This design was run with modified .lib files in place of the original ASAP7 PDK's. Gate delays, capacitances and power were changed (see the excerpt below), so these are not the results of the original ASAP7. The PDK's .lef, .gds and wire RC files are unchanged.

==> src/rtl/i2s_rx_pkg.sv <==
// i2s_rx_pkg: shared width defaults, FSM encoding and counter sizing for the I2S receive front end.
package i2s_rx_pkg;
    localparam int DATA_W_DEF = 16;
    typedef logic [1:0] state_t;
    localparam state_t HUNT     = 2'd0;
    localparam state_t RX_LEFT  = 2'd1;
    localparam state_t RX_RIGHT = 2'd2;
    function automatic int cnt_w(input int w);
        return $clog2(w + 1);
    endfunction
endpackage

==> src/rtl/i2s_rx_frontend_if.sv <==
// i2s_rx_frontend_if: stereo frame valid/ready bus toward the filter chain.
// I2S_RX_MONO_MIX_EN adds the registered mono mix word.
interface i2s_rx_frontend_if #(parameter int DATA_W = 16);
    logic [DATA_W-1:0] sample_left;
    logic [DATA_W-1:0] sample_right;
    logic              sample_valid;
    logic              sample_ready;
`ifdef I2S_RX_MONO_MIX_EN
    logic [DATA_W-1:0] sample_mono;
    modport master(output sample_left, sample_right, sample_valid, sample_mono, input sample_ready);
    modport slave(input sample_left, sample_right, sample_valid, sample_mono, output sample_ready);
`else
    modport master(output sample_left, sample_right, sample_valid, input sample_ready);
    modport slave(input sample_left, sample_right, sample_valid, output sample_ready);
`endif
endinterface

==> src/rtl/i2s_rx_sync.sv <==
// i2s_rx_sync: pin synchronisers for sck/ws/sd plus a registered SCK rising-edge strobe.
// ws_o/sd_o are registered alongside the strobe so all three describe the same pin sample.
module i2s_rx_sync #(
    parameter int SYNC_STAGES = 2
) (
    input  logic clk,
    input  logic reset,
    input  logic sck_i,
    input  logic ws_i,
    input  logic sd_i,
    output logic rise_o,
    output logic ws_o,
    output logic sd_o
);
    logic [SYNC_STAGES-1:0] sck_q, ws_q, sd_q;
    logic                   sck_last_q, rise_q, ws_r_q, sd_r_q;

    always_ff @(posedge clk or posedge reset) begin
        if (reset) begin
            sck_q      <= '0;
            ws_q       <= '0;
            sd_q       <= '0;
            sck_last_q <= 1'b0;
            rise_q     <= 1'b0;
            ws_r_q     <= 1'b0;
            sd_r_q     <= 1'b0;
        end else begin
            sck_q      <= {sck_q[SYNC_STAGES-2:0], sck_i};
            ws_q       <= {ws_q[SYNC_STAGES-2:0], ws_i};
            sd_q       <= {sd_q[SYNC_STAGES-2:0], sd_i};
            sck_last_q <= sck_q[SYNC_STAGES-1];
            rise_q     <= sck_q[SYNC_STAGES-1] & ~sck_last_q;
            ws_r_q     <= ws_q[SYNC_STAGES-1];
            sd_r_q     <= sd_q[SYNC_STAGES-1];
        end
    end

    assign rise_o = rise_q;
    assign ws_o   = ws_r_q;
    assign sd_o   = sd_r_q;
endmodule

==> src/rtl/i2s_rx_frontend.sv <==
// i2s_rx_frontend: Philips-I2S deserialiser presenting left/right frames on a valid/ready bus.
// I2S_RX_MONO_MIX_EN adds sample_mono = floor((left + right) / 2).
module i2s_rx_frontend
    import i2s_rx_pkg::*;
#(
    parameter int DATA_W      = DATA_W_DEF,
    parameter int SYNC_STAGES = 2
) (
    input  logic clk,
    input  logic reset,
    input  logic i2s_sck,
    input  logic i2s_ws,
    input  logic i2s_sd,
    input  logic clr_flags,
    i2s_rx_frontend_if.master smp,
    output logic overrun,
    output logic short_word
);
    localparam int CW = cnt_w(DATA_W);

    logic              rise, ws, sd;
    state_t            st_q, st_d;
    logic [CW-1:0]     cnt_q, cnt_d, cnt_in;
    logic [DATA_W-1:0] sh_q, sh_d, sh_in, word;
    logic [DATA_W-1:0] left_q, left_d, out_l_q, out_l_d, out_r_q, out_r_d;
    logic              ws_q, ws_d, have_left_q, have_left_d;
    logic              vld_q, vld_d, ovr_q, ovr_d, shw_q, shw_d;
    logic              room, end_w, latch_l, emit, short_ev;

    i2s_rx_sync #(.SYNC_STAGES(SYNC_STAGES)) u_sync (
        .clk   (clk),
        .reset (reset),
        .sck_i (i2s_sck),
        .ws_i  (i2s_ws),
        .sd_i  (i2s_sd),
        .rise_o(rise),
        .ws_o  (ws),
        .sd_o  (sd)
    );

    // A WS change marks the current bit as the LSB of the ws_q channel's word (one-bit I2S delay).
    always_comb begin
        room        = cnt_q < CW'(DATA_W);
        sh_in       = room ? {sh_q[DATA_W-2:0], sd} : sh_q;
        cnt_in      = room ? cnt_q + CW'(1) : cnt_q;
        word        = sh_in << (DATA_W - int'(cnt_in));
        end_w       = rise && (ws != ws_q);
        latch_l     = end_w && (st_q == RX_LEFT);
        emit        = end_w && (st_q == RX_RIGHT) && have_left_q;
        short_ev    = end_w && (st_q != HUNT) && (cnt_in < CW'(DATA_W));
        st_d        = end_w ? (ws ? RX_RIGHT : RX_LEFT) : st_q;
        cnt_d       = end_w ? '0 : (rise ? cnt_in : cnt_q);
        sh_d        = end_w ? '0 : (rise ? sh_in : sh_q);
        ws_d        = rise ? ws : ws_q;
        left_d      = latch_l ? word : left_q;
        have_left_d = latch_l ? 1'b1 : ((end_w && st_q == RX_RIGHT) ? 1'b0 : have_left_q);
        out_l_d     = emit ? left_q : out_l_q;
        out_r_d     = emit ? word : out_r_q;
        vld_d       = emit | (vld_q & ~smp.sample_ready);
        ovr_d       = (emit & vld_q & ~smp.sample_ready) | (ovr_q & ~clr_flags);
        shw_d       = short_ev | (shw_q & ~clr_flags);
    end

    always_ff @(posedge clk or posedge reset) begin
        if (reset) begin
            st_q        <= HUNT;
            cnt_q       <= '0;
            sh_q        <= '0;
            ws_q        <= 1'b0;
            left_q      <= '0;
            have_left_q <= 1'b0;
            out_l_q     <= '0;
            out_r_q     <= '0;
            vld_q       <= 1'b0;
            ovr_q       <= 1'b0;
            shw_q       <= 1'b0;
        end else begin
            st_q        <= st_d;
            cnt_q       <= cnt_d;
            sh_q        <= sh_d;
            ws_q        <= ws_d;
            left_q      <= left_d;
            have_left_q <= have_left_d;
            out_l_q     <= out_l_d;
            out_r_q     <= out_r_d;
            vld_q       <= vld_d;
            ovr_q       <= ovr_d;
            shw_q       <= shw_d;
        end
    end

    assign smp.sample_left  = out_l_q;
    assign smp.sample_right = out_r_q;
    assign smp.sample_valid = vld_q;
    assign overrun          = ovr_q;
    assign short_word       = shw_q;

`ifdef I2S_RX_MONO_MIX_EN
    logic [DATA_W:0]   mix;
    logic [DATA_W-1:0] mono_q, mono_d;

    // One guard bit keeps the sum exact; dropping its LSB is an arithmetic (floor) halving.
    always_comb begin
        mix    = {left_q[DATA_W-1], left_q} + {word[DATA_W-1], word};
        mono_d = emit ? mix[DATA_W:1] : mono_q;
    end

    always_ff @(posedge clk or posedge reset) begin
        if (reset) mono_q <= '0;
        else       mono_q <= mono_d;
    end

    assign smp.sample_mono = mono_q;
`endif
endmodule

==> src/flat_wrapper.sv <==
// flat-port wrapper written by rule: the top's interface ports become plain ports
module i2s_rx_frontend_flat import i2s_rx_pkg::*;
#(
    parameter int DATA_W      = DATA_W_DEF,
    parameter int SYNC_STAGES = 2
)
  (clk, reset, i2s_sck, i2s_ws, i2s_sd, clr_flags, overrun, short_word, smp_sample_left, smp_sample_right, smp_sample_valid, smp_sample_ready);
  i2s_rx_frontend_if #(.DATA_W(DATA_W)) smp_i ();
  input  logic clk;
  input  logic reset;
  input  logic i2s_sck;
  input  logic i2s_ws;
  input  logic i2s_sd;
  input  logic clr_flags;
  output logic overrun;
  output logic short_word;
  output wire logic [$bits(smp_i.sample_left)-1:0] smp_sample_left;
  output wire logic [$bits(smp_i.sample_right)-1:0] smp_sample_right;
  output wire logic [$bits(smp_i.sample_valid)-1:0] smp_sample_valid;
  input wire logic [$bits(smp_i.sample_ready)-1:0] smp_sample_ready;
  assign smp_sample_left = smp_i.sample_left;
  assign smp_sample_right = smp_i.sample_right;
  assign smp_sample_valid = smp_i.sample_valid;
  assign smp_i.sample_ready = smp_sample_ready;
  i2s_rx_frontend #(.DATA_W(DATA_W), .SYNC_STAGES(SYNC_STAGES)) u_core (.clk(clk), .reset(reset), .i2s_sck(i2s_sck), .i2s_ws(i2s_ws), .i2s_sd(i2s_sd), .clr_flags(clr_flags), .smp(smp_i), .overrun(overrun), .short_word(short_word));
endmodule
==> config.mk <==
export PLATFORM = asap7
export DESIGN_NAME = i2s_rx_frontend_flat
export DESIGN_NICKNAME = d
export VERILOG_FILES = /design/src/rtl/i2s_rx_pkg.sv /design/src/rtl/i2s_rx_frontend_if.sv /design/src/rtl/i2s_rx_sync.sv /design/src/rtl/i2s_rx_frontend.sv /design/src/flat_wrapper.sv
export SDC_FILE = /design/constraint.sdc
export NUM_CORES = 1
export LEC_CHECK = 0
export BC_NLDM_LIB_FILES = /design/modified/asap7sc7p5t_AO_RVT_FF_nldm_211120.lib /design/modified/asap7sc7p5t_INVBUF_RVT_FF_nldm_220122.lib /design/modified/asap7sc7p5t_OA_RVT_FF_nldm_211120.lib /design/modified/asap7sc7p5t_SIMPLE_RVT_FF_nldm_211120.lib /design/modified/asap7sc7p5t_SEQ_RVT_FF_nldm_220123.lib
export BUFFER_PORTS_ARGS = -buffer_cell BUFx4_ASAP7_75t_R
export CAP_MARGIN = 20
export CORE_MARGIN = 1.5
export CORE_UTILIZATION = 35
export CORNER = BC
export DETAILED_ROUTE_END_ITERATION = 10
export PLACE_DENSITY = 0.58
export RECOVER_POWER = 50
export SKIP_CTS_REPAIR_TIMING = 1
export SYNTH_ARGS = -nofsm -noshare
export SYNTH_HDL_FRONTEND = slang
export SYNTH_SLANG_ARGS = --single-unit
export TNS_END_PERCENT = 100
==> constraint.sdc <==
# times in ps, capacitances in fF
create_clock -name clk -period 260 [get_ports clk]
set_input_delay 26 -clock clk [delete_from_list [all_inputs] [get_ports clk]]
set_output_delay 26 -clock clk [all_outputs]
set_load 0.5 [all_outputs]
==> asap7_excerpts/config.mk <==
# Some lines of asap7/config.mk
# The design's config.mk overrides what is set with ?=.
export DONT_USE_CELLS          = *x1p*_ASAP7* *xp*_ASAP7*
export DONT_USE_CELLS          += SDF* ICG*
export MIN_ROUTING_LAYER       ?= M2
export MIN_CLK_ROUTING_LAYER   ?= M4
export MAX_ROUTING_LAYER       ?= M7
==> asap7_excerpts/tech.lef <==
# Some lines of asap7/lef/asap7_tech_1x_201209.lef
LAYER M1
  TYPE ROUTING ;
  DIRECTION VERTICAL ;
  PITCH 0.036 ;
  WIDTH 0.018 ;
END M1
LAYER M2
  TYPE ROUTING ;
  DIRECTION HORIZONTAL ;
  WIDTH 0.018 ;
  PITCH 0.045 0.036 ;
END M2
LAYER M3
  TYPE ROUTING ;
  DIRECTION VERTICAL ;
  PITCH 0.036 ;
  WIDTH 0.018 ;
END M3
LAYER M4
  TYPE ROUTING ;
  DIRECTION HORIZONTAL ;
  PITCH 0.048 ;
  WIDTH 0.024 ;
END M4
LAYER M5
  TYPE ROUTING ;
  DIRECTION VERTICAL ;
  PITCH 0.048 ;
  WIDTH 0.024 ;
END M5
LAYER M6
  TYPE ROUTING ;
  DIRECTION HORIZONTAL ;
  PITCH 0.064 ;
  WIDTH 0.032 ;
END M6
LAYER M7
  TYPE ROUTING ;
  DIRECTION VERTICAL ;
  PITCH 0.064 ;
  WIDTH 0.032 ;
  TYPE ROUTING ;
  DIRECTION VERTICAL ;
END M7
# Some lines of asap7/lef/asap7sc7p5t_28_R_1x_220121a.lef
SITE asap7sc7p5t
  CLASS CORE ;
  SIZE 0.054 BY 0.270 ;
END asap7sc7p5t
==> asap7_excerpts/setRC.tcl <==
# Some lines of asap7/setRC.tcl
# kohm/um and fF/um, for estimates until the routed wires are extracted.
set_layer_rc -layer M2 -resistance 4.62311E-02 -capacitance 1.84542E-01
set_layer_rc -layer M3 -resistance 3.63251E-02 -capacitance 1.53955E-01
set_layer_rc -layer M4 -resistance 2.03083E-02 -capacitance 1.89434E-01
set_layer_rc -layer M5 -resistance 1.93005E-02 -capacitance 1.71593E-01
set_layer_rc -layer M6 -resistance 1.18619E-02 -capacitance 1.76146E-01
set_layer_rc -layer M7 -resistance 1.25311E-02 -capacitance 1.47030E-01
set_wire_rc -signal -resistance 3.23151E-02 -capacitance 1.73323E-01
set_wire_rc -clock -resistance 5.13971E-02 -capacitance 1.44549E-01
==> asap7_excerpts/modified/cells.lib <==
/* modified .lib (not the original values) */
/* An excerpt, not the whole library; the values are the modified ones that the flow read. It holds,
   for a selection of cell families, the type with the most instances after synthesis (run 1). It
   also covers part of the worst setup path after layout (run 1). Delay tables are given for some
   arcs of that path, cut to the rows and columns near its slews and loads. Further tables are
   examples, with their first few index points only. Units and nominal conditions, the same in each
   file, are given once. Other cells, attributes and tables are omitted. */
/* /design/modified/asap7sc7p5t_AO_RVT_FF_nldm_211120.lib (modified) */
library (asap7sc7p5t_AO_RVT_FF_nldm_211120) {
  delay_model : table_lookup;
  capacitive_load_unit (1,ff);
  leakage_power_unit : "1pW";
  time_unit : "1ps";
  voltage_unit : "1V";
  nom_voltage : 0.77;
  lu_table_template (delay_template_7x7_x1) {
    variable_1 : input_net_transition;
    variable_2 : total_output_net_capacitance;
  }
  cell (AO21x1_ASAP7_75t_R) {
    area : 0.08748;
    leakage_power () {
      value : 72.1733;
    }
    pin (Y) {
      direction : output;
      function : "(A1 * A2) + (B)";
      timing () {
        related_pin : "A1";
        timing_sense : positive_unate;
        timing_type : combinational;
        cell_rise (delay_template_7x7_x1) {
          index_1 ("5, 10, 20");
          index_2 ("0.72, 1.44");
          values ( \
            "7.75246, 9.18263", \
            "8.30447, 9.73696", \
            "9.21841, 10.6771" \
          );
        }
      }
    }
    pin (A1) {
      direction : input;
      capacitance : 0.669609;
    }
    pin (A2) {
      direction : input;
      capacitance : 0.684907;
    }
    pin (B) {
      direction : input;
      capacitance : 0.68522;
    }
  }
}
/* /design/modified/asap7sc7p5t_INVBUF_RVT_FF_nldm_220122.lib (modified) */
library (asap7sc7p5t_INVBUF_RVT_FF_nldm_211120) {
  lu_table_template (delay_template_7x7_x1) {
    variable_1 : input_net_transition;
    variable_2 : total_output_net_capacitance;
  }
  cell (BUFx2_ASAP7_75t_R) {
    area : 0.0729;
    leakage_power () {
      value : 76.5412;
    }
    pin (Y) {
      direction : output;
      function : "A";
    }
    pin (A) {
      direction : input;
      capacitance : 0.68091;
    }
  }
  cell (BUFx6f_ASAP7_75t_R) {
    area : 0.1458;
    pin (Y) {
      direction : output;
      function : "A";
      timing () {
        related_pin : "A";
        timing_sense : positive_unate;
        timing_type : combinational;
        cell_rise (delay_template_7x7_x1) {
          index_1 ("40, 80");
          index_2 ("23.04, 46.08, 92.16");
          values ( \
            "32.416, 44.1721, 67.4419", \
            "37.6993, 49.3136, 72.7013" \
          );
        }
      }
    }
    pin (A) {
      direction : input;
      capacitance : 1.57313;
    }
  }
  cell (INVx1_ASAP7_75t_R) {
    area : 0.04374;
    leakage_power () {
      value : 17.2866;
    }
    pin (Y) {
      direction : output;
      function : "!A";
      timing () {
        related_pin : "A";
        timing_sense : negative_unate;
        timing_type : combinational;
        cell_rise (delay_template_7x7_x1) {
          index_1 ("5, 10, 20");
          index_2 ("0.72, 1.44");
          values ( \
            "5.71435, 7.88715", \
            "7.34051, 9.73738", \
            "9.64184, 12.8256" \
          );
        }
      }
    }
    pin (A) {
      direction : input;
      capacitance : 0.929854;
    }
  }
}
/* /design/modified/asap7sc7p5t_OA_RVT_FF_nldm_211120.lib (modified) */
library (asap7sc7p5t_OA_RVT_FF_nldm_211120) {
  lu_table_template (delay_template_7x7_x1) {
    variable_1 : input_net_transition;
    variable_2 : total_output_net_capacitance;
  }
  power_lut_template (power_template_7x7_x1) {
    variable_1 : input_transition_time;
    variable_2 : total_output_net_capacitance;
  }
  cell (OA21x2_ASAP7_75t_R) {
    area : 0.10206;
    leakage_power () {
      value : 48.5411;
    }
    pin (Y) {
      direction : output;
      function : "(A1 * B) + (A2 * B)";
      timing () {
        related_pin : "A2";
        timing_sense : positive_unate;
        timing_type : combinational;
        cell_rise (delay_template_7x7_x1) {
          index_1 ("20, 40, 80");
          index_2 ("1.44, 2.88");
          values ( \
            "12.9436, 14.6403", \
            "15.4426, 17.1836", \
            "18.7526, 20.5224" \
          );
        }
      }
      internal_power () {
        related_pin : "B";
        when : "(!A1 * A2)";
        rise_power (power_template_7x7_x1) {
          index_1 ("5, 10");
          index_2 ("1.44, 2.88, 5.76");
          values ( \
            "0.260898, 0.272972, 0.286426", \
            "0.253809, 0.265081, 0.279251" \
          );
        }
      }
    }
    pin (A1) {
      direction : input;
      capacitance : 0.661642;
    }
    pin (A2) {
      direction : input;
      capacitance : 0.693884;
    }
    pin (B) {
      direction : input;
      capacitance : 0.680863;
    }
  }
}
/* /design/modified/asap7sc7p5t_SIMPLE_RVT_FF_nldm_211120.lib (modified) */
library (asap7sc7p5t_SIMPLE_RVT_FF_nldm_250407) {
  lu_table_template (delay_template_7x7) {
    variable_1 : input_net_transition;
    variable_2 : total_output_net_capacitance;
  }
  power_lut_template (power_template_7x7) {
    variable_1 : input_transition_time;
    variable_2 : total_output_net_capacitance;
  }
  cell (AND2x2_ASAP7_75t_R) {
    area : 0.08748;
    cell_leakage_power : 41.1253;
    leakage_power () {
      value : 41.1253;
    }
    pin (Y) {
      direction : output;
      function : "(A * B)";
      timing () {
        related_pin : "B";
        timing_sense : positive_unate;
        timing_type : combinational;
        cell_rise (delay_template_7x7) {
          index_1 ("10, 20, 40, 80");
          index_2 ("2.88, 5.76");
          values ( \
            "19.2482, 23.753", \
            "22.0201, 26.5462", \
            "25.7397, 30.3184", \
            "30.5587, 35.1719" \
          );
        }
      }
    }
    pin (A) {
      direction : input;
      capacitance : 0.593803;
    }
    pin (B) {
      direction : input;
      capacitance : 0.605862;
    }
  }
  cell (NAND2x1_ASAP7_75t_R) {
    area : 0.08748;
    cell_leakage_power : 50.3857;
    leakage_power () {
      value : 50.3857;
    }
    pin (Y) {
      direction : output;
      function : "(!A) + (!B)";
      timing () {
        related_pin : "A";
        timing_sense : negative_unate;
        timing_type : combinational;
        cell_rise (delay_template_7x7) {
          index_1 ("5, 10, 20");
          index_2 ("0.72, 1.44");
          values ( \
            "5.50601, 6.92761", \
            "6.66973, 8.09982", \
            "8.72895, 10.4305" \
          );
        }
      }
      internal_power () {
        related_pin : "B";
        rise_power (power_template_7x7) {
          index_1 ("5, 10, 20");
          index_2 ("0.72, 1.44");
          values ( \
            "0.494675, 0.540839", \
            "0.451173, 0.491225", \
            "0.435793, 0.459754" \
          );
        }
      }
    }
    pin (A) {
      direction : input;
      capacitance : 1.62926;
    }
    pin (B) {
      direction : input;
      capacitance : 1.63163;
    }
  }
  cell (NOR2x1_ASAP7_75t_R) {
    area : 0.08748;
    cell_leakage_power : 22.4777;
    leakage_power () {
      value : 22.4777;
    }
    pin (Y) {
      direction : output;
      function : "(!A * !B)";
      timing () {
        related_pin : "A";
        timing_sense : negative_unate;
        timing_type : combinational;
        cell_rise (delay_template_7x7) {
          index_1 ("5, 10");
          index_2 ("0.72, 1.44, 2.88");
          values ( \
            "6.38392, 8.16131, 11.6376", \
            "7.53061, 9.36473, 12.8585" \
          );
        }
      }
    }
    pin (A) {
      direction : input;
      capacitance : 1.19838;
    }
    pin (B) {
      direction : input;
      capacitance : 1.21461;
    }
  }
  cell (OR2x2_ASAP7_75t_R) {
    area : 0.08748;
    cell_leakage_power : 68.3514;
    leakage_power () {
      value : 68.3514;
    }
    pin (Y) {
      direction : output;
      function : "(A) + (B)";
      timing () {
        related_pin : "A";
        timing_sense : positive_unate;
        timing_type : combinational;
        cell_rise (delay_template_7x7) {
          index_1 ("5, 10");
          index_2 ("1.44, 2.88");
          values ( \
            "13.7124, 15.9734", \
            "15.2106, 17.4659" \
          );
        }
      }
    }
    pin (A) {
      direction : input;
      capacitance : 0.729131;
    }
    pin (B) {
      direction : input;
      capacitance : 0.726493;
    }
  }
  cell (TIEHIx1_ASAP7_75t_R) {
    area : 0.04374;
    cell_leakage_power : 0.458368;
    leakage_power () {
      value : 0.458368;
    }
    pin (H) {
      direction : output;
      function : "1";
    }
  }
  cell (XOR2x2_ASAP7_75t_R) {
    area : 0.16038;
    cell_leakage_power : 69.3968;
    leakage_power () {
      value : 69.3968;
    }
    pin (Y) {
      direction : output;
      function : "(A * !B) + (!A * B)";
      timing () {
        related_pin : "A";
        timing_sense : non_unate;
        timing_type : combinational;
        cell_rise (delay_template_7x7) {
          index_1 ("20, 40");
          index_2 ("1.44, 2.88, 5.76, 11.52");
          values ( \
            "28.1058, 30.7917, 35.3546, 43.5677", \
            "32.0164, 34.681, 39.2323, 47.4357" \
          );
        }
      }
    }
    pin (A) {
      direction : input;
      capacitance : 1.40411;
    }
    pin (B) {
      direction : input;
      capacitance : 1.52525;
    }
  }
}
/* /design/modified/asap7sc7p5t_SEQ_RVT_FF_nldm_220123.lib (modified) */
library (asap7sc7p5t_SEQ_RVT_FF_nldm_220123) {
  lu_table_template (delay_template_7x7) {
    variable_1 : input_net_transition;
    variable_2 : total_output_net_capacitance;
  }
  power_lut_template (passive_power_template_7x1) {
    variable_1 : input_transition_time;
  }
  cell (DFFASRHQNx1_ASAP7_75t_R) {
    area : 0.37908;
    leakage_power () {
      value : 83.8952;
    }
    pin (QN) {
      direction : output;
      function : "IQN";
      timing () {
        related_pin : "CLK";
        timing_sense : non_unate;
        timing_type : rising_edge;
        cell_fall (delay_template_7x7) {
          index_1 ("20, 40");
          index_2 ("2.88, 5.76");
          values ( \
            "46.5002, 55.2643", \
            "50.2654, 59.0366" \
          );
        }
      }
    }
    pin (CLK) {
      direction : input;
      capacitance : 0.588688;
      internal_power () {
        when : "(!D * !RESETN * !SETN * !QN)";
        rise_power (passive_power_template_7x1) {
          index_1 ("5, 10");
          values ( \
            "0.48168, 0.47471" \
          );
        }
      }
    }
    pin (D) {
      direction : input;
      capacitance : 0.729412;
    }
    pin (RESETN) {
      direction : input;
      capacitance : 0.939404;
    }
    pin (SETN) {
      direction : input;
      capacitance : 1.36242;
    }
    ff (IQN,IQNN) {
      clear : "!SETN";
      clocked_on : "CLK";
      next_state : "!D";
      preset : "!RESETN";
    }
  }
}
Results with the modified .lib:
=== Use of the excerpt's cells after synthesis (run 1) ===
{| class="wikitable"
|+ Instances and area
! cell type !! number !! area of all instances (um2)
|-
| DFFASRHQNx1 || 86 || 32.601
|-
| INVx1 || 62 || 2.712
|-
| NAND2x1 || 45 || 3.937
|-
| OA21x2 || 38 || 3.878
|-
| AO21x1 || 29 || 2.537
|-
| AND2x2 || 23 || 2.012
|-
| NOR2x1 || 19 || 1.662
|-
| BUFx2 || 18 || 1.312
|-
| OR2x2 || 11 || 0.962
|-
| BUFx6f || 5 || 0.729
|-
| XOR2x2 || 3 || 0.481
|-
| TIEHIx1 || 1 || 0.044
|-
| types not in the excerpt (30) || 150 || 19.493
|-
| total || 490 || 72.361
|}

=== Cell delays on the worst setup path of the routed design (run 1) ===
With extracted wires. A load is pins plus wire; the timer also models wire resistance, so a delay can differ from the table's value at that load.

* Path type: register -> register
* Launch clock arrival: 56.2 ps

{| class="wikitable"
|+ Arcs
! cell type !! arc !! edges !! wire delay to the input (ps) !! input slew (ps) !! output load (fF) !! cell delay (ps) !! arrival at the output (ps)
|-
| DFFASRHQNx1 || CLK -> QN || rise -> fall || 0.0 || 23.0 || 5.45 || 54.7 || 110.9
|-
| XOR2x2 || A -> Y || fall -> rise || 0.3 || 36.8 || 5.67 || 38.3 || 149.5
|-
| AND2x2 || B -> Y || rise -> rise || 0.3 || 22.5 || 4.38 || 24.6 || 174.4
|-
| AND4x2 || D -> Y || rise -> rise || 0.3 || 18.6 || 14.47 || 47.5 || 222.3
|-
| BUFx6f || A -> Y || rise -> rise || 7.2 || 61.7 || 27.08 || 35.6 || 265.0
|-
| OA21x2 || A2 -> Y || rise -> rise || 4.5 || 40.0 || 1.00 || 14.9 || 284.4
|}

* Arrival time: 284.5 ps
* Data required time: 305.3 ps
* Setup slack: 20.8 ps

Results with the modified .lib:
==> results.json, run 1 <==
{
  "status": "complete, no violations",
  "tightestPinTransition_ps": 201.4,
  "wl_m3_um": 666,
  "tns_ps": 0,
  "clock_sinks": 86,
  "diodes": 0,
  "fin_crit_sh": 0.9199,
  "drive_gt1_frac": 0.3285,
  "pwr_density_cell_nw_per_um2": 17110,
  "fp-row-count": 52,
  "synthFlopType": "DFFASRHQNx1",
  "netlist_area_um2": 72.36,
  "drv_cap": 0,
  "wl_per_cell_um": 1.854,
  "hpwlAfterDp_mm": 1.009,
  "regArea_um2": 32.60,
  "viasPerCell": 6.629,
  "syn_area_per_cell_um2": 0.1477,
  "hold_viol": 0,
  "yosys.area_share.simple": 0.1761,
  "max_freq_mhz": 4181,
  "end_kind": "register",
  "synth-seq-cells": 86,
  "syn_inst": 490,
  "grt_overflow": 0,
  "stdcell_count": 728,
  "min_period_ps": 239.2,
  "syn2layout_area_growth_pct": 16.60,
  "synth_area_leader_cell": "DFFASRHQNx1",
  "max_slew_margin": 0.3705,
  "synth_comb_area_leader": "compound AO/OA/AOI/OAI gates",
  "finalSetupViolCount": 0,
  "clk_pin_slew_ps": 24,
  "grt_pass1_vias": 4353,
  "dr_total_vias": 4826,
  "clock_latency_ps": 57,
  "ys_seq_area_frac": 0.4505,
  "die_y_um": 17.38,
  "multiInputGateArea_um2": 33.27,
  "start_util": 0.3588,
  "drt-initial-drc-count": 144,
  "cts_buffer_depth": 2,
  "fp.dieW_um": 17.38,
  "synth-xor-area-share": 0.01108,
  "p_leak_nw": 26.10,
  "track_usage": 0.05515,
  "crit_fanout": 22,
  "synthTopCellsByArea": "DFFASRHQNx1 45%, NAND2x1 5.4%, OA21x2 5.4%",
  "dr.pass1.iters": 4,
  "yosys_warnings": 1,
  "start_kind": "register",
  "finalMaxSlewViolations": 0,
  "ant_nets": 0,
  "drt_wl_total_mm": 1.350,
  "boundaryPins": 42,
  "drc_errors": 0,
  "crit_required_ps": 305,
  "cts_buffers": 9,
  "cp_data_arrival_time_ps": 285,
  "path_class": "reg2reg",
  "rsz0062_at_grt": "no",
  "grt_pass1_wl_mm": 2.199,
  "cts_root_buf": "BUFx4",
  "synth_compound_area_frac": 0.2732,
  "cts_tree": "built",
  "h-tree-depth": 3,
  "port-buffer-count": 41,
  "nFillCells": 1008,
  "place_inst": 700,
  "drt-m2-wl_um": 578,
  "fin_nets": 628,
  "synthAdderAreaFrac": 0,
  "m4WireLength_um": 72,
  "ir_worst_vdd_mv": 4.920,
  "synth.top_cell.area_share": 0.4505,
  "hp-class": "in2reg",
  "async_reset_ff_frac": 1.000,
  "gp_congestion": 0.5507,
  "dieArea_um2": 302.0,
  "netlist-cell-type-count": 42,
  "core_um2": 201.7,
  "grt_max_degree": 41,
  "skew_ps": 3.883
}
[state kept, by name (all words and copies together) (netlist names), 2 cells and up]
register                 cells
u_core.sh_q                 16
u_core.u_sync.ws_q           2
u_core.st_q                  2
u_core.smp.sample_right     16
u_core.smp.sample_left      16
u_core.u_sync.sck_q          2
u_core.left_q               16
u_core.cnt_q                 5
u_core.u_sync.sd_q           2
[Yosys cell counts, types with 3 or more instances]
cell         count
OAI21x1          3
DFFASRHQNx1     86
AO21x1          29
BUFx3           13
BUFx2           18
BUFx6f           5
AND2x2          23
XOR2x2           3
OA211x2         15
AND4x1           5
OAI22x1         21
AO211x2          6
AOI22x1          5
OR4x1            7
OR3x1            5
AO32x1           7
AO22x1           6
OA31x2           6
OA21x2          38
INVx1           62
AO221x1          7
NOR2x1          19
OR2x2           11
NAND2x1         45
AOI21x1          5
OA22x2           3
AND3x1          17
[final timing paths]
| check | from | endpoint | slack (ps) | cells past startpoint |
|---|---|---|---|---|
| setup / recovery | u_core.u_sync.ws_o | u_core.smp.sample_left[7] | 21 | 5 |
| hold / removal | clr_flags | u_core.short_word | 14 | 5 |
| setup reg to reg | u_core.u_sync.ws_o | u_core.smp.sample_left[7] | 21 | 5 |
| hold reg to reg | u_core.u_sync.sd_q[1] | u_core.u_sync.sd_o | 31 | 1 |
| max in group asynchronous | reset | u_core.sh_q[11] | 102 | 4 |
| min in group asynchronous | reset | u_core.smp.sample_left[1] | 44 | 3 |
[area by class of cell]
| class | instances | area share |
|---|---|---|
| Multi-Input combinational cell | 301 | 0.3943 |
| Sequential cell | 86 | 0.3864 |
| Timing Repair Buffer | 73 | 0.08156 |
| Tie cell | 86 | 0.04458 |
| Tap cell | 104 | 0.03594 |
| Inverter | 64 | 0.03370 |
| Clock buffer | 13 | 0.02264 |
| Clock inverter | 1 | 0.0008640 |
[report_power, final]
part / leakage (nW) / switching, mW / total (mW) / internal [mW]
clock network: 1.47 / 0.191 / 0.465 / 0.273
logic: 20.7 / 0.189 / 0.413 / 0.224
registers: 3.92 / 0.0483 / 0.566 / 0.518
total: 26.1 / 0.429 / 1.44 / 1.02
[worst max-delay path: stages (launching register included)]
cell,delay (ps)
DFFASRHQNx1,55
XOR2x2,38
AND2x2,25
AND4x2,48
BUFx6f,36
OA21x2,15
[layout by cell type, fill, tap and decap left out, types with 7 or more instances in the layout]
master        n
DFFASRHQNx1  86
TIEHIx1      86
INVx1        62
BUFx4        50
NAND2x1      45
OA21x2       38
AO21x1       29
AND2x2       24
OAI22x1      21
NOR2x1       19
BUFx2        19
AND3x1       17
OA211x2      15
OR2x2        11
BUFx3        10
OR4x1         7
AO221x1       7
AO32x1        7
[cells by family after synthesis]
group,count (synthesis)
compound gates,156
xor+xnor,5
buf+inv,102
flops,86
other cells,1
simple gates,140
[metal layers]
metal  GRT usage  part of all wire
M7             0                 0
M6             0                 0
M5       0.01720             0.024
M4       0.01254             0.053
M3        0.1083              0.49
M2        0.1309              0.43
[per-stage QoR]
| stage | power, mW | hold slack (ps) | utilization | setup WS (ps) | area, µm² |
|---|---|---|---|---|---|
| after floorplan | 0.9349 | 16.93 | - | 24.77 | 76.08 |
| after global placement | 0.9889 | 30.63 | 0.4048 | 35.78 | 81.63 |
| after detailed placement | 0.9908 | 30.88 | 0.4048 | 32.96 | 81.63 |
| after CTS | 1.447 | -28.62 | 0.4146 | 28.47 | 83.62 |
| after global routing | 1.487 | 11.44 | 0.4184 | 18.39 | 84.37 |
| final | 1.444 | 13.75 | 0.4184 | 20.82 | 84.37 |
Note: power is estimated with default switching activity, not from simulation.
==> run 2, diff against run 1 <==
BUFFER_PORTS_ARGS = -buffer_cell BUFx2_ASAP7_75t_R   (was -buffer_cell BUFx4_ASAP7_75t_R)
Results with the modified .lib:
==> run 2 against run 1 <==
  * Sequential share of layout area increased by 0.68 points
  * Hold slack got worse by 6.0 ps
  * Final cell count increased by 0.27%
  * Sequential cell count unchanged
  * Via count increased by 0.39%
  * Critical path depth increased by 1
  * Die area unchanged
  * First-iteration DRC count decreased by 39%
  * Combinational power decreased by 2%
  * Clock-buffer cell count decreased by 1
  * Highest routed layer unchanged
==> results.json, run 2 (synthesized netlist as in run 1, its figures left out) <==
{
  "track_usage": 0.05535,
  "p_total_mw": 1.384,
  "max_slew_margin": 0.2796,
  "drv_cap": 0,
  "rrSetupSlack_ps": 27,
  "status": "complete, no violations",
  "h-tree-depth": 3,
  "gp_congestion": 0.5558,
  "dr.pass1.iters": 4,
  "cp-endpoint": "u_core.smp.sample_right[13]",
  "fp.dieW_um": 17.38,
  "cts_buffers": 9,
  "p_leak_nw": 24.45,
  "r2r_end": "u_core.smp.sample_right[13]",
  "tns_ps": 0,
  "slowest_delay_ps": 54,
  "grt_pass1_wl_mm": 2.212,
  "drt_wl_total_mm": 1.374,
  "post-route-worst-setup-slack_ps": 26.68,
  "pwr_density_cell_nw_per_um2": 16690,
  "port-buffer-count": 41,
  "clk_pin_slew_ps": 25,
  "max_freq_mhz": 4286,
  "die_y_um": 17.38,
  "rsz0062_at_grt": "no",
  "seqPwrFrac": 0.408,
  "diodes": 0,
  "start_kind": "register",
  "slowest_stage": "DFFASRHQNx1",
  "grt_max_degree": 33,
  "viasPerCell": 6.637,
  "cp_common_cell": "AND2x2",
  "hold_viol": 0,
  "cts_root_buf": "BUFx4",
  "fin_nets": 628,
  "finalSetupViolCount": 0,
  "drive_gt1_frac": 0.3291,
  "p_int_mw": 0.9461,
  "ant_nets": 0,
  "path_cells": "XOR2x2 > AND2x2 > AND4x2 > BUFx3 > AND2x2 > AO221x1",
  "switching_power_mw": 0.4377,
  "nFillCells": 1019,
  "cts_buffer_depth": 2,
  "finalMaxSlewViolations": 0,
  "ir_worst_vdd_mv": 4.638,
  "sw_frac_of_total": 0.3163,
  "drc_errors": 0,
  "dr_total_vias": 4845,
  "grt_pass1_vias": 4340,
  "hp-class": "in2reg",
  "fp-row-count": 52,
  "cp_data_arrival_time_ps": 279,
  "clock_latency_ps": 58,
  "fin_crit_sh": 0.8974,
  "rr_startpoint": "u_core.u_sync.ws_o",
  "whs_ps": 7.730,
  "tightestPinTransition_ps": 230.5,
  "syn2layout_area_growth_pct": 14.59,
  "core_um2": 201.7,
  "stdcell_count": 730,
  "p_comb_frac": 0.292,
  "start_util": 0.3588,
  "final_cell_mix": "86 x DFFASRHQNx1, 86 x TIEHIx1, 62 x INVx1",
  "p_clk_frac": 0.300,
  "end_kind": "register",
  "drt-initial-drc-count": 88,
  "clock_sinks": 86,
  "min_period_ps": 233.3,
  "wl_per_cell_um": 1.882,
  "grt_overflow": 0,
  "dieArea_um2": 302.0,
  "hpwlAfterDp_mm": 1.019,
  "skew_ps": 4.221,
  "boundaryPins": 42,
  "critPathLaunch": "u_core.u_sync.ws_o",
  "path_class": "reg2reg",
  "cts_tree": "built",
  "place_inst": 700,
  "crit_fanout": 12,
  "crit_required_ps": 305,
  "reg2reg_depth": 6,
  "dp_slack_ps": 33.87
}
-- run 2: worst max-delay path, delay by kind of cell, from the launching register on --
family	cells	cell delay, ps
AO/OA/AOI/OAI	1	12
flip-flops	1	54
XOR/XNOR	1	36
buffers and inverters	1	29
AND/OR/NAND/NOR	3	82
-- run 2: final cells by class --
cell class,instances,area [µm²],area share
Inverter,64,2.843,0.03429
Tap cell,104,3.033,0.03657
Timing Repair Buffer,73,5.686,0.06858
Sequential cell,86,32.60,0.3932
Tie cell,86,3.762,0.04537
Multi-Input combinational cell,301,33.21,0.4006
Clock buffer,12,1.487,0.01794
Clock inverter,4,0.2916,0.003517
-- run 2: power groups by stage --
stage | Combinational [mW] | Clock (mW) | Sequential, mW
detailed placement | 0.400 | 0 | 0.580
global route | 0.419 | 0.440 | 0.568
CTS | 0.401 | 0.421 | 0.565
finish | 0.404 | 0.415 | 0.565
global placement | 0.399 | 0 | 0.579
floorplan | 0.366 | 0 | 0.569
-- run 2: per-stage QoR --
step	util	instance area, µm²
4_1_cts	0.4080	82.27
5_1_grt	0.4111	82.92
3_5_place_dp	0.3991	80.50
6_report	0.4111	82.92
2_1_floorplan	-	76.08
3_3_place_gp	0.3991	80.50
-- run 2: worst min-delay path by stage --
stage	depth (start not counted)	to	slack, ps	start
floorplan	0	u_core.u_sync.sck_q[0]	17	i2s_sck
global placement	1	u_core.u_sync.sck_q[0]	29	i2s_sck
detailed placement	1	u_core.u_sync.sck_q[0]	30	i2s_sck
CTS	1	u_core.u_sync.sck_q[0]	-35	i2s_sck
global route	4	u_core.u_sync.sd_q[0]	5	i2s_sd
finish	5	u_core.short_word	8	clr_flags
-- run 2: per-layer routing --
layer	track usage	up-vias	wire [µm]	part of all wire
M7	0	-	0	0
M5	0.01240	0	26	0.019
M4	0.01525	35	81	0.059
M3	0.1116	180	687	0.50
M1	-	1860	-	-
M6	0	0	0	0
M2	0.1297	2770	578	0.42
==> run 3, diff against run 2 <==
==> constraint.sdc (replaced) <==
# times in ps, capacitances in fF
create_clock -name clk -period 260 [get_ports clk]
set_input_delay 52 -clock clk [delete_from_list [all_inputs] [get_ports clk]]
set_output_delay 52 -clock clk [all_outputs]
set_load 0.5 [all_outputs]
Results with the modified .lib:
==> run 3 against run 2 <==
  * Non-clock buffer count fell by 12
  * Final cell count fell by 1.6%
  * Sequential cell count unchanged
  * Critical path type unchanged
==> results.json, run 3 (synthesized netlist as in run 1, its figures left out) <==
{
  "tns_ps": 0,
  "fin_nets": 616,
  "post-route-worst-setup-slack_ps": 26.93,
  "clock_latency_ps": 58,
  "cts_buffers": 9,
  "hpwlAfterDp_mm": 1.020,
  "end_kind": "register",
  "switching_power_mw": 0.4484,
  "syn2layout_area_growth_pct": 13.84,
  "seqPwrFrac": 0.392,
  "dieArea_um2": 302.0,
  "grt_pass1_wl_mm": 2.209,
  "skew_ps": 4.830,
  "stdcell_count": 718,
  "dr_total_vias": 4784,
  "cts_tree": "built",
  "fin_crit_sh": 0.8964,
  "p_total_mw": 1.438,
  "grt_busiest_layer": "M2",
  "final_cell_mix": "86 x DFFASRHQNx1, 86 x TIEHIx1, 62 x INVx1",
  "min_period_ps": 233.1,
  "status": "complete, no violations",
  "drt-initial-drc-count": 112,
  "ant_nets": 0,
  "cts_buffer_depth": 2,
  "crit_required_ps": 305,
  "drv_cap": 0,
  "start_kind": "register",
  "port-buffer-count": 41,
  "grt_max_degree": 41,
  "viasPerCell": 6.663,
  "pwr_density_cell_nw_per_um2": 17450,
  "m4_usage": 0.01435,
  "m3_usage": 0.1097,
  "gp_congestion": 0.5607,
  "track_usage": 0.05553,
  "path_class": "reg2reg",
  "finalMaxSlewViolations": 0,
  "start_util": 0.3588,
  "boundaryPins": 42,
  "ir_worst_vdd_mv": 6.331,
  "clk_pin_slew_ps": 26,
  "wl_per_cell_um": 1.900,
  "finalSetupViolCount": 0,
  "p_int_mw": 0.9894,
  "dp_slack_ps": 36.66,
  "max_freq_mhz": 4291,
  "cp_data_arrival_time_ps": 278,
  "h-tree-depth": 3,
  "max_slew_margin": 0.5341,
  "core_um2": 201.7,
  "p_leak_nw": 24.30,
  "grt_overflow": 0,
  "sw_frac_of_total": 0.3119,
  "use_m2": 0.1311,
  "diodes": 0,
  "p_clk_frac": 0.331,
  "drc_errors": 0,
  "cts_root_buf": "BUFx4",
  "drive_gt1_frac": 0.3160,
  "place_inst": 699,
  "hp-class": "in2reg",
  "die_y_um": 17.38,
  "hold_viol": 0,
  "dr.pass1.iters": 4,
  "fp-row-count": 52,
  "rsz0062_at_grt": "no",
  "drt_wl_total_mm": 1.364,
  "grt_pass1_vias": 4428,
  "tightestPinTransition_ps": 149.1,
  "crit_fanout": 12,
  "fp.dieW_um": 17.38,
  "clock_sinks": 86,
  "p_comb_frac": 0.277
}
-- run 3: metrics by stage --
| step | area, µm² | utilization | hold WS (ps) |
|---|---|---|---|
| after floorplan | 76.09 | - | 30.46 |
| after global placement | 80.47 | 0.3990 | 30.61 |
| after detailed placement | 80.47 | 0.3990 | 30.69 |
| after CTS | 82.54 | 0.4093 | -9.388 |
| after global routing | 82.38 | 0.4085 | 2.761 |
| final | 82.38 | 0.4085 | 6.289 |
-- run 3: routing by layer --
layer | wire [µm] | vias to the layer above
M7 | 0 | -
M6 | 0 | 0
M5 | 26 | 0
M4 | 100 | 28
M3 | 675 | 241
M2 | 561 | 2679
M1 | - | 1836
-- run 3: layout make-up --
| class | count | area, µm² |
|---|---|---|
| Clock buffer | 12 | 1.735 |
| Multi-Input combinational cell | 301 | 33.21 |
| Timing Repair Buffer | 61 | 4.855 |
| Sequential cell | 86 | 32.60 |
| Tap cell | 104 | 3.033 |
| Clock inverter | 4 | 0.3353 |
| Inverter | 64 | 2.843 |
| Fill cell | 966 | 119.3 |
| Tie cell | 86 | 3.762 |
-- run 3: power groups by stage --
| stage | registers (mW) | logic, mW | clock network (mW) |
|---|---|---|---|
| global route | 0.566 | 0.415 | 0.499 |
| global placement | 0.579 | 0.400 | 0 |
| CTS | 0.564 | 0.401 | 0.483 |
| floorplan | 0.568 | 0.366 | 0 |
| detailed placement | 0.579 | 0.401 | 0 |
| finish | 0.563 | 0.398 | 0.476 |
-- run 3: critical path, cell delays in order, from the launching register on --
cell and delay, ps:
DFFASRHQNx1 55, XOR2x2 36, AND2x2 24, AND4x2 39, BUFx6f 25, AND4x1 25
AO221x1 10
-- run 3: worst paths after layout --
path	startpoint	endpoint	slack, ps	cells after the start
worst max-delay path	u_core.u_sync.ws_o	u_core.smp.sample_right[13]	27	6
worst min register to register	u_core.u_sync.ws_q[1]	u_core.u_sync.ws_o	31	1
worst min-delay path	i2s_ws	u_core.u_sync.ws_q[0]	6	2
max in group asynchronous	reset	u_core.smp.sample_right[13]	124	3
min in group asynchronous	reset	u_core.overrun	33	2
worst max register to register	u_core.u_sync.ws_o	u_core.smp.sample_right[13]	27	6
